**config.mk**
```make
export PLATFORM = ihp-sg13g2
export DESIGN_NAME = pos_cell_access_ctrl
export DESIGN_NICKNAME = d
export VERILOG_FILES = /design/src/rtl/pos_cell_access_ctrl.sv
export SDC_FILE = /design/constraint.sdc
export NUM_CORES = 1
export LEC_CHECK = 0
export BUFFER_PORTS_ARGS = -buffer_cell sg13g2_buf_1
export CAP_MARGIN = 20
export CORE_ASPECT_RATIO = 1.4
export CORE_UTILIZATION = 30
export CTS_CLUSTER_SIZE = 7
export DETAILED_ROUTE_END_ITERATION = 10
export GPL_TIMING_DRIVEN = 0
export PLACE_DENSITY = 0.72
export SETUP_SLACK_MARGIN = 0.2
export SYNTH_ARGS = -nofsm -noshare
export SYNTH_HDL_FRONTEND = slang
export SYNTH_SLANG_ARGS = --single-unit
```
**constraint.sdc**
```tcl
create_clock -name clk -period 1 [get_ports clk]
set_input_delay 0.05 -clock clk [delete_from_list [all_inputs] [get_ports clk]]
set_output_delay 0.05 -clock clk [all_outputs]
set_load 0.05 [all_outputs]
```
**src/rtl/pos_cell_access_ctrl.sv**
```systemverilog
// Sequencer/arbiter in front of one single-port cell position RAM.
// Address 0 holds the particle count; addresses 1..count hold {posz,posy,posx}.
module pos_cell_access_ctrl #(
    parameter int DATA_WIDTH   = 96,
    parameter int ADDR_WIDTH   = 8,
    parameter int PARTICLE_NUM = 220,
    parameter int READ_LATENCY = 2
) (
    input  logic                  clk,
    input  logic                  rst_n,
    input  logic                  i_rd_start,
    input  logic                  i_rd_abort,
    output logic                  o_rd_busy,
    output logic                  o_rd_valid,
    output logic [DATA_WIDTH-1:0] o_rd_data,
    output logic [ADDR_WIDTH-1:0] o_rd_id,
    output logic                  o_rd_done,
    output logic [ADDR_WIDTH-1:0] o_cell_count,
    input  logic                  i_wr_req,
    input  logic [ADDR_WIDTH-1:0] i_wr_addr,
    input  logic [DATA_WIDTH-1:0] i_wr_data,
    output logic                  o_wr_grant,
    output logic [ADDR_WIDTH-1:0] o_mem_address,
    output logic [DATA_WIDTH-1:0] o_mem_data,
    output logic                  o_mem_rden,
    output logic                  o_mem_wren,
    input  logic [DATA_WIDTH-1:0] i_mem_q
);

    localparam logic [2:0] S_IDLE     = 3'd0;
    localparam logic [2:0] S_CNT_RD   = 3'd1;
    localparam logic [2:0] S_CNT_WAIT = 3'd2;
    localparam logic [2:0] S_STREAM   = 3'd3;
    localparam logic [2:0] S_DRAIN    = 3'd4;
    localparam logic [2:0] S_DONE     = 3'd5;

    localparam logic GRANT_READ  = 1'b0;
    localparam logic GRANT_WRITE = 1'b1;

    localparam int                    WAIT_W    = $clog2(READ_LATENCY + 1);
    localparam logic [WAIT_W-1:0]     WAIT_LAST = WAIT_W'(READ_LATENCY - 1);
    localparam logic [ADDR_WIDTH-1:0] MAX_COUNT = ADDR_WIDTH'(PARTICLE_NUM - 1);

    logic [2:0]              r_state;
    logic                    r_rd_pend;
    logic                    r_last_grant;
    logic [WAIT_W-1:0]       r_wait_cnt;
    logic [ADDR_WIDTH-1:0]   r_addr_cnt;
    logic [ADDR_WIDTH-1:0]   r_cell_count;
    logic [READ_LATENCY-1:0] r_vld_pipe;
    logic [ADDR_WIDTH-1:0]   r_id_pipe [READ_LATENCY];

    logic [2:0]              w_state_next;
    logic                    w_rd_busy;
    logic                    w_rd_req;
    logic                    w_wr_grant;
    logic                    w_push;
    logic                    w_wait_last;
    logic [ADDR_WIDTH-1:0]   w_count_raw;
    logic [ADDR_WIDTH-1:0]   w_count_clamped;
    logic [READ_LATENCY-1:0] w_vld_upper;

    assign w_rd_busy   = r_rd_pend | (r_state != S_IDLE);
    // A fresh start pulse is seen by the IDLE arbiter in the same cycle.
    assign w_rd_req    = (r_rd_pend | (i_rd_start & ~w_rd_busy)) & ~i_rd_abort;
    assign w_wait_last = (r_wait_cnt == WAIT_LAST);
    assign w_count_raw = i_mem_q[ADDR_WIDTH-1:0];
    assign w_count_clamped = (w_count_raw > MAX_COUNT) ? MAX_COUNT : w_count_raw;

    // Grant is gated by rst_n so every output reads 0 while reset is held.
    assign w_wr_grant = rst_n & (r_state == S_IDLE) & i_wr_req &
                        (~w_rd_req | (r_last_grant == GRANT_READ));

    always_comb begin
        w_vld_upper = r_vld_pipe;
        w_vld_upper[READ_LATENCY-1] = 1'b0;
    end

    always_comb begin
        w_state_next  = r_state;
        w_push        = 1'b0;
        o_mem_address = '0;
        o_mem_data    = '0;
        o_mem_rden    = 1'b0;
        o_mem_wren    = 1'b0;
        case (r_state)
            S_IDLE: begin
                if (w_wr_grant) begin
                    o_mem_wren    = 1'b1;
                    o_mem_address = i_wr_addr;
                    o_mem_data    = i_wr_data;
                end else if (w_rd_req) begin
                    w_state_next = S_CNT_RD;
                end
            end
            S_CNT_RD: begin
                if (i_rd_abort) begin
                    w_state_next = S_IDLE;
                end else begin
                    o_mem_rden   = 1'b1;
                    w_state_next = S_CNT_WAIT;
                end
            end
            S_CNT_WAIT: begin
                if (i_rd_abort)
                    w_state_next = S_IDLE;
                else if (w_wait_last)
                    w_state_next = (w_count_clamped == '0) ? S_DONE : S_STREAM;
            end
            S_STREAM: begin
                if (i_rd_abort) begin
                    w_state_next = S_IDLE;
                end else begin
                    o_mem_rden    = 1'b1;
                    o_mem_address = r_addr_cnt;
                    w_push        = 1'b1;
                    if (r_addr_cnt == r_cell_count)
                        w_state_next = S_DRAIN;
                end
            end
            S_DRAIN: begin
                // Leave once only the output stage still holds data, so rd_done
                // lands on the cycle right after the last rd_valid.
                if (i_rd_abort)
                    w_state_next = S_IDLE;
                else if (w_vld_upper == '0)
                    w_state_next = S_DONE;
            end
            S_DONE: begin
                w_state_next = S_IDLE;
            end
            default: w_state_next = S_IDLE;
        endcase
    end

    always_ff @(posedge clk or negedge rst_n) begin
        if (!rst_n) begin
            r_state      <= S_IDLE;
            r_rd_pend    <= 1'b0;
            r_last_grant <= GRANT_READ;
            r_wait_cnt   <= '0;
            r_addr_cnt   <= '0;
            r_cell_count <= '0;
        end else begin
            r_state <= w_state_next;

            if (i_rd_abort || (r_state == S_CNT_RD))
                r_rd_pend <= 1'b0;
            else if (i_rd_start && !w_rd_busy)
                r_rd_pend <= 1'b1;

            if (w_wr_grant)
                r_last_grant <= GRANT_WRITE;
            else if (r_state == S_CNT_RD)
                r_last_grant <= GRANT_READ;

            if (r_state == S_CNT_WAIT)
                r_wait_cnt <= r_wait_cnt + WAIT_W'(1);
            else
                r_wait_cnt <= '0;

            if ((r_state == S_CNT_WAIT) && w_wait_last && !i_rd_abort) begin
                r_cell_count <= w_count_clamped;
                r_addr_cnt   <= ADDR_WIDTH'(1);
            end else if (w_push) begin
                r_addr_cnt <= r_addr_cnt + ADDR_WIDTH'(1);
            end
        end
    end

    // Valid/id travel alongside the RAM read pipeline.
    always_ff @(posedge clk or negedge rst_n) begin
        if (!rst_n) begin
            r_vld_pipe <= '0;
            for (int i = 0; i < READ_LATENCY; i++)
                r_id_pipe[i] <= '0;
        end else begin
            if (i_rd_abort) begin
                r_vld_pipe <= '0;
            end else begin
                r_vld_pipe[0] <= w_push;
                for (int i = 1; i < READ_LATENCY; i++)
                    r_vld_pipe[i] <= r_vld_pipe[i-1];
            end
            r_id_pipe[0] <= r_addr_cnt;
            for (int i = 1; i < READ_LATENCY; i++)
                r_id_pipe[i] <= r_id_pipe[i-1];
        end
    end

    assign o_rd_busy    = w_rd_busy;
    assign o_rd_valid   = r_vld_pipe[READ_LATENCY-1];
    assign o_rd_id      = o_rd_valid ? r_id_pipe[READ_LATENCY-1] : '0;
    assign o_rd_data    = o_rd_valid ? i_mem_q : '0;
    assign o_rd_done    = (r_state == S_DONE) & ~i_rd_abort;
    assign o_cell_count = r_cell_count;
    assign o_wr_grant   = w_wr_grant;

endmodule

```
# == After elaboration in Yosys (flattened, before gate mapping) ==
# Cells that the tools add are included.
# classes
addsub,2
multipliers,0
div,0
n_lt_le_gt_ge,1
n_eq_ne,12
shift,0
muxes,32
bitwise,13
reduce_logical,15
# ops
cell,n
$mux W96,3
$mux W8,6
$mux W3,9
$pmux W8 S2,1
$pmux W3 S5,1
$mux W1,9
$ne A3 B3 Y1 const B,3
$add A8 B1 Y8 const B,1
$eq A8 B8 Y1,1
$gt A8 B8 Y1 const B,1
$logic_not A8 Y1,1
$and A1 B1 Y1,6
$eq A3 B2 Y1 const B,2
$eq A3 B3 Y1 const B,2
$mux W2,3
$reduce_bool A2 Y1,3
$reduce_and A5 Y1,1
$ne A2 B2 Y1 const B,2
$not A1 Y1,4
$eq A3 B1 Y1 const B,1
$logic_and A1 B1 Y1,3
$logic_not A3 Y1,1
$or A1 B1 Y1,3
$reduce_bool A3 Y1,1
6 further kinds,7
# word_totals
reg_bits,41
latch_bits,0
ramBits,0
romBits,0
input_bits,205
memories,0

# == Logic depth before layout (Yosys ltp) ==
# Gate-level depths: netlist (run 1).
# depth
depth_word,11
depth_mapped,7
ltp_nobuf,5

# == Worst setup path after synthesis (run 1) ==
# OpenSTA, ideal clock, no wires.
# synth_path
kind,flip-flop to output port
start,register r_state[0]
end,output o_mem_data[87]
t_arrival_ps,1095
setup_slack_ps,-145
stages_incl_launch_ff,7
n_path_buf,2
path_cell_list,dfrbpq_1 > or2_1 > nor2_1 > and4_1 > buf_4 > buf_2 > and2_1
# synth_between
elab_chain_len,11
elab_cells_between_ends,14
# synth_lines
item,line_no,rtl
from (decl),44,logic [2:0] r_state;
from (signal assigned),145,r_state <= w_state_next;
$reduce_bool A3 Y1,63,assign w_rd_busy = r_rd_pend | (r_state != S_IDLE);
$or A1 B1 Y1,63,
$not A1 Y1,65,assign w_rd_req = (r_rd_pend | (i_rd_start & ~w_rd_busy)) & ~i_rd_abort;
$and A1 B1 Y1,65,
$or A1 B1 Y1,65,
$and A1 B1 Y1,65,
$not A1 Y1,72,(~w_rd_req | (r_last_grant == GRANT_READ));
$or A1 B1 Y1,72,
$and A1 B1 Y1,71,assign w_wr_grant = rst_n & (r_state == S_IDLE) & i_wr_req &
$mux W96,88,if (w_wr_grant) begin
$mux W96 (*),86,case (r_state)
to (decl),24,"output logic [DATA_WIDTH-1:0] o_mem_data,"
# Mark *: on every way between the ends. The rest lies on a longest branch, timed or not.

# == Worst setup path in the final report (run 1) ==
# layout_path
start,register r_state[1]
end,register r_state[2]
# layout_between
elab_chain_len,11
elab_cells_between_ends,23
# layout_lines
item,line_no
$reduce_bool A3 Y1,63
$or A1 B1 Y1,63
$not A1 Y1,65
$and A1 B1 Y1,65
$or A1 B1 Y1,65
$and A1 B1 Y1,65
$not A1 Y1,72
$or A1 B1 Y1,72
$and A1 B1 Y1,71
$ne A2 B2 Y1 (no line),--
$reduce_and A5 Y1 (no line),--
# Parallel ways exist; a longest one is shown, timed or not.
# A chain may end at the register's enable or synchronous reset.

==> run metrics, run 1 <==
Post-DP Area 9590 µm²; Hold Crit Class primary input to flip-flop; vias in the first global route 5257; post-route cell area 16400 µm²; Net Count, Synth 602; worst-path maximum fanout 3; starting DRC count in detailed routing 551; post-synth top area share 0.369; slew of the pin with the lowest slew margin 0.408 ns; main flop type after synthesis dfrbpq_1; WP data required 1.04 ns; Tmin final 1.61 ns; syn_area_per_cell 13.7 µm²; Setup Skew 0.00538 ns; Root Buffer buf_8; worst vdd ir 12.1 mV; wl on Metal2 18600 µm; Pins Over Slew Limit 0; first-pass GRT wire length 50000 µm; Tot GR Track Use 0.165; area leader, netlist dfrbpq_1; antenna cells 0; commonest cells in the netlist and2_1 (204), dfrbpq_1 (41), inv_1 (21); width of the die 149 µm; Setup crit end kind flip-flop; DIE AREA 28900 µm²; routed wl Metal4 4160 µm; most frequent cell after synthesis and2_1; outcome finished with violations; max cap viols 0; routed vias/inst 5.96; P&R area growth vs syn 201%; leak pwr 431 nW; Place WS -0.838 ns; Metal3 wire len 19200 µm; Hold Vio Cnt, Final 0; initial antenna violation count 0; Relative slew margins 0.837; hold buffers post-CTS 0; Yosys reg bits 41; setup tns final -54.93 ns; Final HPWL DP 21200 µm; Max Buffers Root-to-Sink 2; core footprint 17600 µm²; Nets 1159; total gr overflow 0; clock edge transition at the registers on the reported setup and hold paths 0.03 ns; final period utilization 1.61; htree depth 3; CP Data Arrival Time 1.65 ns; FP Rows 41; unrepaired setup endpoints after global routing true; CTS tree done; failing checks setup timing; WL final 42100 µm; Netlist cell types 32; sequential share of the synthesized area 0.369; worst setup path class flip-flop to flip-flop; Initial Utilization 0.310; Tap Count 0; CTS buffer count 9; Max Clock Freq 622 MHz; DRC Markers 0; Post-Syn Area 5440 µm²; PortBufs 426; Num Clock Sinks 41; P per Cell Area 662 nW/µm²; Die H 194 µm; drt wl/cell 43.9 µm; gpl congestion 0.656; Final ANT Viol Nets 0; largest net degree at the start of global routing 9; clock latency on the worst-skew pair 0.17 ns; routed vias 5718; dominant cells by area after synthesis dfrbpq_1 (37%), and2_1 (34%), a22oi_1 (2.8%); max-fanout violation count 0; DR pass1 iterations 5; worst setup margin -0.607 ns; final setup fails 213; Setup crit start kind flip-flop; Synth Instances 397; ratio of cells with drive above 1 in the final layout 0.582; synth warn 1; IO Pins 427; final core occ 0.934
-- where the power goes --
| part | switching [mW] | internal (mW) | total (mW) |
|---|---|---|---|
| Combinational | 2.99 | 3.57 | 6.56 |
| Clock | 0.500 | 0.683 | 1.18 |
| Sequential | 0.273 | 2.83 | 3.11 |
| Total | 3.77 | 7.09 | 10.9 |
-- worst paths after layout --
path	from	to	slack (ns)	cells after the start
min	i_mem_q[5]	o_cell_count[5]	0.13	3
max reg2reg	r_state[1]	r_state[2]	-0.61	16
max in group asynchronous	rst_n	r_id_pipe[0]	0.26	4
min reg2reg	r_id_pipe[11]	r_id_pipe[3]	0.19	0
min in group asynchronous	rst_n	r_id_pipe[6]	0.27	2
max	r_state[1]	r_state[2]	-0.61	16
-- layout by cell type, fill, tap and decap left out, drive strengths merged --
cell type,instances
a21oi,5
xnor2,10
nand3b,2
nor3,4
xor2,5
mux2,3
nor2,13
and4,3
dfrbpq,41
nand3,7
nand2b,6
nor4,2
o21ai,6
and2,204
a21o,2
inv,28
and3,3
nor2b,1
nand4,4
or2,3
buf,585
nand2,8
a22oi,14
-- sequential cells by signal, summed over array words and instances (netlist names) --
name,flops
o_cell_count,8
r_addr_cnt,8
r_id_pipe,16
r_last_grant,1
r_rd_pend,1
r_state,3
r_vld_pipe,2
r_wait_cnt,2
-- timing repair --
| item | in CTS | in global routing |
|---|---|---|
| gates resized for setup | 797 | 89 |
| pin swaps | 31 | 31 |
| endpoints found under the hold margin | 0 | 0 |
| setup endpoints to repair | 243 | 244 |
| setup buffers | 59 | 27 |
-- metal layers --
layer	share of wire	global-route usage
Metal5	0.0018	0
Metal4	0.099	0.0257
Metal3	0.46	0.260
Metal2	0.44	0.390
-- layout make-up --
type                    count  area (µm²)
repair buffers            546        9460
clock inverters             7        38.1
multi-input cells         305        3300
clock buffers               9         212
flip-flops and latches     41        2040
plain buffers              30        1220
fillers                   337        1160
inverters                  21         131
-- per-stage QoR --
| stage | power, mW | instances | hold slack [ns] |
|---|---|---|---|
| global placement | 6.42 | 823 | 0.184 |
| CTS | 9.77 | 932 | 0.0798 |
| detailed placement | 6.51 | 857 | 0.184 |
| floorplan | 5.59 | 397 | 0.109 |
| global route | 11.1 | 959 | 0.134 |
| finish | 10.9 | 959 | 0.128 |
-- cell families (layout without fill, tap and decap cells) --
logic type                count (synthesis)  count (layout)  synth area share
xor gates and xnor gates                 15              15            0.0400
muxes                                     3               3            0.0107
and+or+nand+nor                         260             260             0.438
DFF                                      41              41             0.369
buffers and inverters                    51             613            0.0913
AOI/OAI and AO/OA                        27              27            0.0509
-- worst max-delay path, cell delays in order, from the launching register on --
cell and delay, ns:
dfrbpq_2 0.19, or2_1 0.12, buf_2 0.08, buf_2 0.07, buf_2 0.07, buf_1 0.07
buf_2 0.08, buf_1 0.06, buf_1 0.06, buf_1 0.07, buf_1 0.07, buf_2 0.09
a21oi_2 0.06, a22oi_1 0.11, buf_2 0.12, buf_1 0.09, a22oi_1 0.08
Power figures use the tool's default switching activity.
==> inputs of run 2 (changes only) <==
--- a/config.mk
+++ b/config.mk
@@ -9,10 +9,9 @@
 export CAP_MARGIN = 20
 export CORE_ASPECT_RATIO = 1.4
 export CORE_UTILIZATION = 30
-export CTS_CLUSTER_SIZE = 7
 export DETAILED_ROUTE_END_ITERATION = 10
 export GPL_TIMING_DRIVEN = 0
-export PLACE_DENSITY = 0.72
+export PLACE_DENSITY = 0.7
 export SETUP_SLACK_MARGIN = 0.2
 export SYNTH_ARGS = -nofsm -noshare
 export SYNTH_HDL_FRONTEND = slang
==> constraint.sdc (replaced) <==
create_clock -name clk -period 1.83 [get_ports clk]
set_input_delay 0.0915 -clock clk [delete_from_list [all_inputs] [get_ports clk]]
set_output_delay 0.0915 -clock clk [all_outputs]
set_load 0.05 [all_outputs]
==> run metrics, run 2 (synthesis results as in run 1) <==
outcome complete, no violations; Finished Layout Cells 876 (-8.7%); ratio of cells with drive above 1 in the final layout 0.105 (-0.477); DRC Markers 0 (unchanged); R2R setup slack 0.45 ns (+1.06 ns); Num Clock Sinks 41 (unchanged); Tap Count 0 (unchanged); Flop pwr share 0.408 (+0.122); final period utilization 0.860; Hold Vio Cnt, Final 0 (unchanged); # fillers 1049 (+210%); Die H 194 µm (unchanged); largest net degree at the start of global routing 9 (unchanged); Initial Utilization 0.310 (unchanged); PortBufs 426 (unchanged); routed vias 4106 (-28%); Post-DP Area 8780 µm² (-8.4%); max-fanout violation count 0 (unchanged); worst vdd ir 10.1 mV (-16%); clock latency on the worst-skew pair 0.17 ns (about the same); core footprint 17600 µm² (unchanged); Tot GR Track Use 0.101 (-0.0633); P per Cell Area 430 nW/µm² (-35%); Nets 1076 (-7.2%); unrepaired setup endpoints after global routing false; Seq. cell area 2010 µm² (-1.2%); final core occ 0.535 (-0.399); WHS 0.116 ns (-0.0121 ns); initial antenna violation count 0 (unchanged); Setup crit start kind flip-flop; drt wl/cell 26.6 µm (-39%); final setup fails 0 (-100%); clock edge transition at the registers on the reported setup and hold paths 0.03 ns (about the same); worst setup margin 0.257 ns (+0.864 ns); Final HPWL DP 20800 µm (-1.9%); IO Pins 427 (unchanged); gpl congestion 0.663 (+1.1%); DIE AREA 28900 µm² (unchanged); sequence of cells on the critical path buf_16 > buf_4 > nor2_2 > and4_1 > buf_8 > buf_8 > buf_4 > buf_8 > buf_4 > and2_1 > buf_4; setup tns final 0 ns (+54.93 ns); worst-path maximum fanout 8 (+5); CTS buffer count 9 (unchanged); WP data required 1.74 ns (+0.70 ns); Setup Skew 0.00336 ns (-0.00202 ns); Tmin final 1.57 ns; P&R area growth vs syn 72.4%; max reg flops 16 (unchanged); Reg2Reg Depth 9 (-7); Relative slew margins 0.900 (+0.0627); Cells after DPL 857 (unchanged); starting DRC count in detailed routing 154 (-72%); Setup crit end kind output port; Clock power frac 0.151 (+0.042); WL final 23300 µm (-45%); slew of the pin with the lowest slew margin 0.251 ns (-0.157 ns); post-route cell area 9380 µm² (-43%); Total Power 4.04 mW (-63%); CTS tree done; routed vias/inst 4.69 (-21%); Switch Pwr 1.48 mW (-61%); Comb pwr share 0.441 (-0.164); Place WS -0.0556 ns (+0.782 ns); htree depth 3 (unchanged); largest register by flop count r_id_pipe; critical hold path startpoint i_mem_q[1]; Final ANT Viol Nets 0 (unchanged); max cap viols 0 (unchanged); Root Buffer buf_8; hold endpoint o_cell_count[1]; Max Clock Freq 636 MHz; DR pass1 iterations 4 (-1); Pins Over Slew Limit 0 (unchanged); most frequent cells in the layout buf_1 (422), and2_1 (203), buf_2 (41), dfrbpq_1 (39), inv_1 (28); hold path cells 3 (unchanged); switching fraction of total power 0.368 (+0.0209); hold buffers post-CTS 0 (unchanged); Hold Crit Class primary input to flip-flop; Crit path top cell by count buf_4; commonest non-fill, non-tap cell in the layout buf_1; Max Buffers Root-to-Sink 2 (unchanged); first-pass GRT wire length 31800 µm (-36%); worst r2r src r_state[2]; CP Data Arrival Time 1.48 ns (-0.17 ns); width of the die 149 µm (unchanged); leak pwr 569 nW (+32%); Worst R2R End o_cell_count[2]; Pint 2.55 mW (-64%); area of the multi-input gates 2940 µm² (-11%); CP max-delay cell dfrbpq_2; CP peak stage delay 0.19 ns (about the same); worst setup path class flip-flop to output port; FP Rows 41 (unchanged); total gr overflow 0 (unchanged); antenna cells 0 (unchanged); vias in the first global route 4142 (-21%)
==> run 2: power by group through the flow <==
stage / Clock [mW] / Combinational (mW) / Sequential, mW
floorplan: 0 / 1.11 / 1.73
global placement: 0 / 1.63 / 1.66
detailed placement: 0 / 1.68 / 1.66
CTS: 0.618 / 1.72 / 1.66
global route: 0.652 / 1.90 / 1.67
finish: 0.608 / 1.78 / 1.65
==> run 2: repair_timing <==
item,4_1_cts,5_1_grt
setup buffers,0,3
pin swaps,0,3
cloned,0,0
gates resized for setup,48,43
setup endpoints to repair,90,85
hold endpoints to repair,0,0
==> run 2: area by class of cell <==
type,count,area share
Clock buffer,9,0.0226
Clock inverter,7,0.00406
Timing Repair Buffer,463,0.391
Inverter,21,0.0122
Multi-Input combinational cell,305,0.314
Buffer,30,0.0418
Sequential cell,41,0.214
==> run 2: worst max-delay path: cells and delay by family, from the launching register on <==
family                 cells  cell delay (ns)
buffers and inverters      8             0.75
flip-flops                 1             0.19
AND/OR/NAND/NOR            3             0.36
==> run 2: worst max-delay path by stage <==
stage | depth (start not counted) | to | slack (ns) | from
2_1_floorplan | 6 | o_mem_data[87] | 0.64 | r_state[0]
3_3_place_gp | 6 | o_mem_data[12] | -0.14 | rst_n
3_5_place_dp | 11 | o_mem_data[80] | -0.06 | rst_n
4_1_cts | 11 | o_mem_data[80] | 0.20 | r_state[2]
5_1_grt | 11 | o_mem_data[84] | 0.17 | r_state[2]
6_report | 11 | o_mem_data[84] | 0.26 | r_state[2]
==> run 2: per-layer routing <==
layer,routed length (µm),global-route usage
Metal2,11000,0.234
Metal3,11900,0.177
Metal4,442,0
Metal5,0,0
==> inputs of run 3 (changes only) <==
--- a/config.mk
+++ b/config.mk
@@ -7,11 +7,13 @@
 export LEC_CHECK = 0
 export BUFFER_PORTS_ARGS = -buffer_cell sg13g2_buf_1
 export CAP_MARGIN = 20
+export CELL_PAD_IN_SITES_DETAIL_PLACEMENT = 0
+export CELL_PAD_IN_SITES_GLOBAL_PLACEMENT = 1
 export CORE_ASPECT_RATIO = 1.4
-export CORE_UTILIZATION = 30
+export CORE_UTILIZATION = 23
 export DETAILED_ROUTE_END_ITERATION = 10
 export GPL_TIMING_DRIVEN = 0
-export PLACE_DENSITY = 0.7
+export PLACE_DENSITY = 0.81
 export SETUP_SLACK_MARGIN = 0.2
 export SYNTH_ARGS = -nofsm -noshare
 export SYNTH_HDL_FRONTEND = slang
==> run metrics, run 3 (synthesis results as in run 1) <==
outcome complete, no violations; P per Cell Area 432 nW/µm² (+0.52%); Post-DP Area 8790 µm² (about the same); wl on Metal2 11300 µm (+2.7%); Crit path top cell by count buf_1; Bufs and invs on worst path 6 (-2); Setup Skew 0.00345 ns (+0.0000821 ns); worst setup path class flip-flop to output port; Nets 1077 (+0.093%); Relative slew margins 0.884 (-0.0159); final period utilization 0.854 (-0.00598); most frequent cells in the layout buf_1 (404), and2_1 (204), buf_2 (61), dfrbpq_1 (40), inv_1 (28); Tmin final 1.56 ns (-0.0109 ns); Metal3 wire len 12300 µm (+3.8%); Die H 217 µm (+12%); max cap viols 0 (unchanged); FP Rows 47 (+15%); worst r2r src r_state[2]; initial antenna violation count 0 (unchanged); Hold Vio Cnt, Final 0 (unchanged); DRC Markers 0 (unchanged); Finished Layout Cells 877 (+0.11%); hold endpoint o_cell_count[1]; final setup fails 0 (unchanged); Hold Crit Class primary input to flip-flop; hold path cells 3 (unchanged); routed vias/inst 4.80 (+2.4%); Reg2Reg Depth 10 (+1); clock edge transition at the registers on the reported setup and hold paths 0.03 ns (about the same); CTS buffer count 9 (unchanged); drt wl/cell 27.8 µm (+4.7%); Tap Count 0 (unchanged); largest net degree at the start of global routing 9 (unchanged); Initial Utilization 0.236 (-0.0736); largest register by flop count r_id_pipe; routed wl Metal4 810 µm (+83%); Setup crit end kind output port; IO Pins 427 (unchanged); WHS 0.118 ns (+0.00161 ns); DR pass1 iterations 6 (+2); Num Clock Sinks 41 (unchanged); htree depth 3 (unchanged); Final ANT Viol Nets 0 (unchanged); PortBufs 426 (unchanged); Final HPWL DP 21700 µm (+4.8%); ratio of cells with drive above 1 in the final layout 0.124 (+0.0193); hold buffers post-CTS 0 (unchanged); crit-path leading delay family buffers and inverters; starting DRC count in detailed routing 247 (+60%); P&R area growth vs syn 72.0%; max-fanout violation count 0 (unchanged); Root Buffer buf_8; Worst R2R End o_cell_count[2]; Setup crit start kind flip-flop; Pins Over Slew Limit 0 (unchanged); critical hold path startpoint i_mem_q[1]; core footprint 23000 µm² (+31%); worst-path maximum fanout 8 (unchanged); CP peak stage delay 0.22 ns (+0.03 ns); first-pass GRT wire length 33200 µm (+4.4%); clock latency on the worst-skew pair 0.17 ns (about the same); Max Clock Freq 640 MHz (+0.70%); CP max-delay cell buf_1; WP data required 1.74 ns (about the same); Total Power 4.05 mW (+0.28%); DIE AREA 35800 µm² (+24%); CP Data Arrival Time 1.47 ns (about the same); commonest non-fill, non-tap cell in the layout buf_1; vias in the first global route 4127 (-0.36%); slew of the pin with the lowest slew margin 0.291 ns (+0.0398 ns); routed vias 4210 (+2.5%); gpl congestion 0.673 (+1.5%); post-route cell area 9360 µm² (-0.23%); CTS tree done; worst vdd ir 10.7 mV (+5.4%); final core occ 0.407 (-0.128); Max Buffers Root-to-Sink 2 (unchanged); WL final 24400 µm (+4.8%); max reg flops 16 (unchanged); unrepaired setup endpoints after global routing false; Cells after DPL 858 (+0.12%); leak pwr 907 nW (+59%); critical path depth in cells 9 (-2); Tot GR Track Use 0.0844 (-0.0169); sequence of cells on the critical path buf_16 > buf_4 > nor2_2 > and4_1 > buf_8 > buf_2 > buf_1 > and2_1 > buf_1; antenna cells 0 (unchanged); width of the die 165 µm (+11%); total gr overflow 0 (unchanged); R2R setup slack 0.39 ns (-0.06 ns)
[run 3: worst register-to-register path: cells and delay by family, from the launching register on]
kind,cells,stage delay (ns)
buffers and inverters,5,0.52
AND/OR/NAND/NOR,4,0.48
flip-flops,1,0.20
AO/OA/AOI/OAI,1,0.13
[run 3: worst max-delay path by stage]
stage               startpoint        endpoint  slack (ns)
floorplan           r_state[0]  o_mem_data[87]        0.64
global placement         rst_n  o_mem_data[30]       -0.14
detailed placement       rst_n  o_mem_data[76]       -0.16
CTS                 r_state[0]  o_mem_data[76]        0.20
global route        r_state[2]  o_mem_data[93]        0.19
finish              r_state[2]  o_mem_data[21]        0.27
[run 3: final cells by class]
| class | count | area, µm² |
|---|---|---|
| fill | 1510 | 13700 |
| timing repair buffer | 464 | 3650 |
| multi-input combinational | 305 | 2940 |
| sequential | 41 | 2010 |
| buffer | 30 | 392 |
| clock buffer | 9 | 212 |
| inverter | 21 | 114 |
| clock inverter | 7 | 38.1 |
[run 3: metrics by stage]
step / setup slack (ns) / TNS [ns]
finish: 0.268 / 0
global route: 0.188 / 0
CTS: 0.205 / 0
detailed placement: -0.157 / -2.38
global placement: -0.145 / -11.67
floorplan: 0.643 / 0
[run 3: power breakdown]
group / switching (mW) / internal (mW)
Clock: 0.247 / 0.373
Sequential: 0.131 / 1.53
Combinational: 1.13 / 0.643
[run 3: repair_timing]
action,CTS,global route
setup buffers,0,3
endpoints found under the setup margin,89,89
pin swaps,0,4
gates resized for setup,50,51
[run 3: routing by layer]
layer | track usage | vias up | part of all wire
Metal5 | 0 | - | 0.00037
Metal4 | 0.00330 | 2 | 0.033
Metal3 | 0.143 | 108 | 0.51
Metal2 | 0.195 | 1874 | 0.46
Metal1 | - | 2226 | -
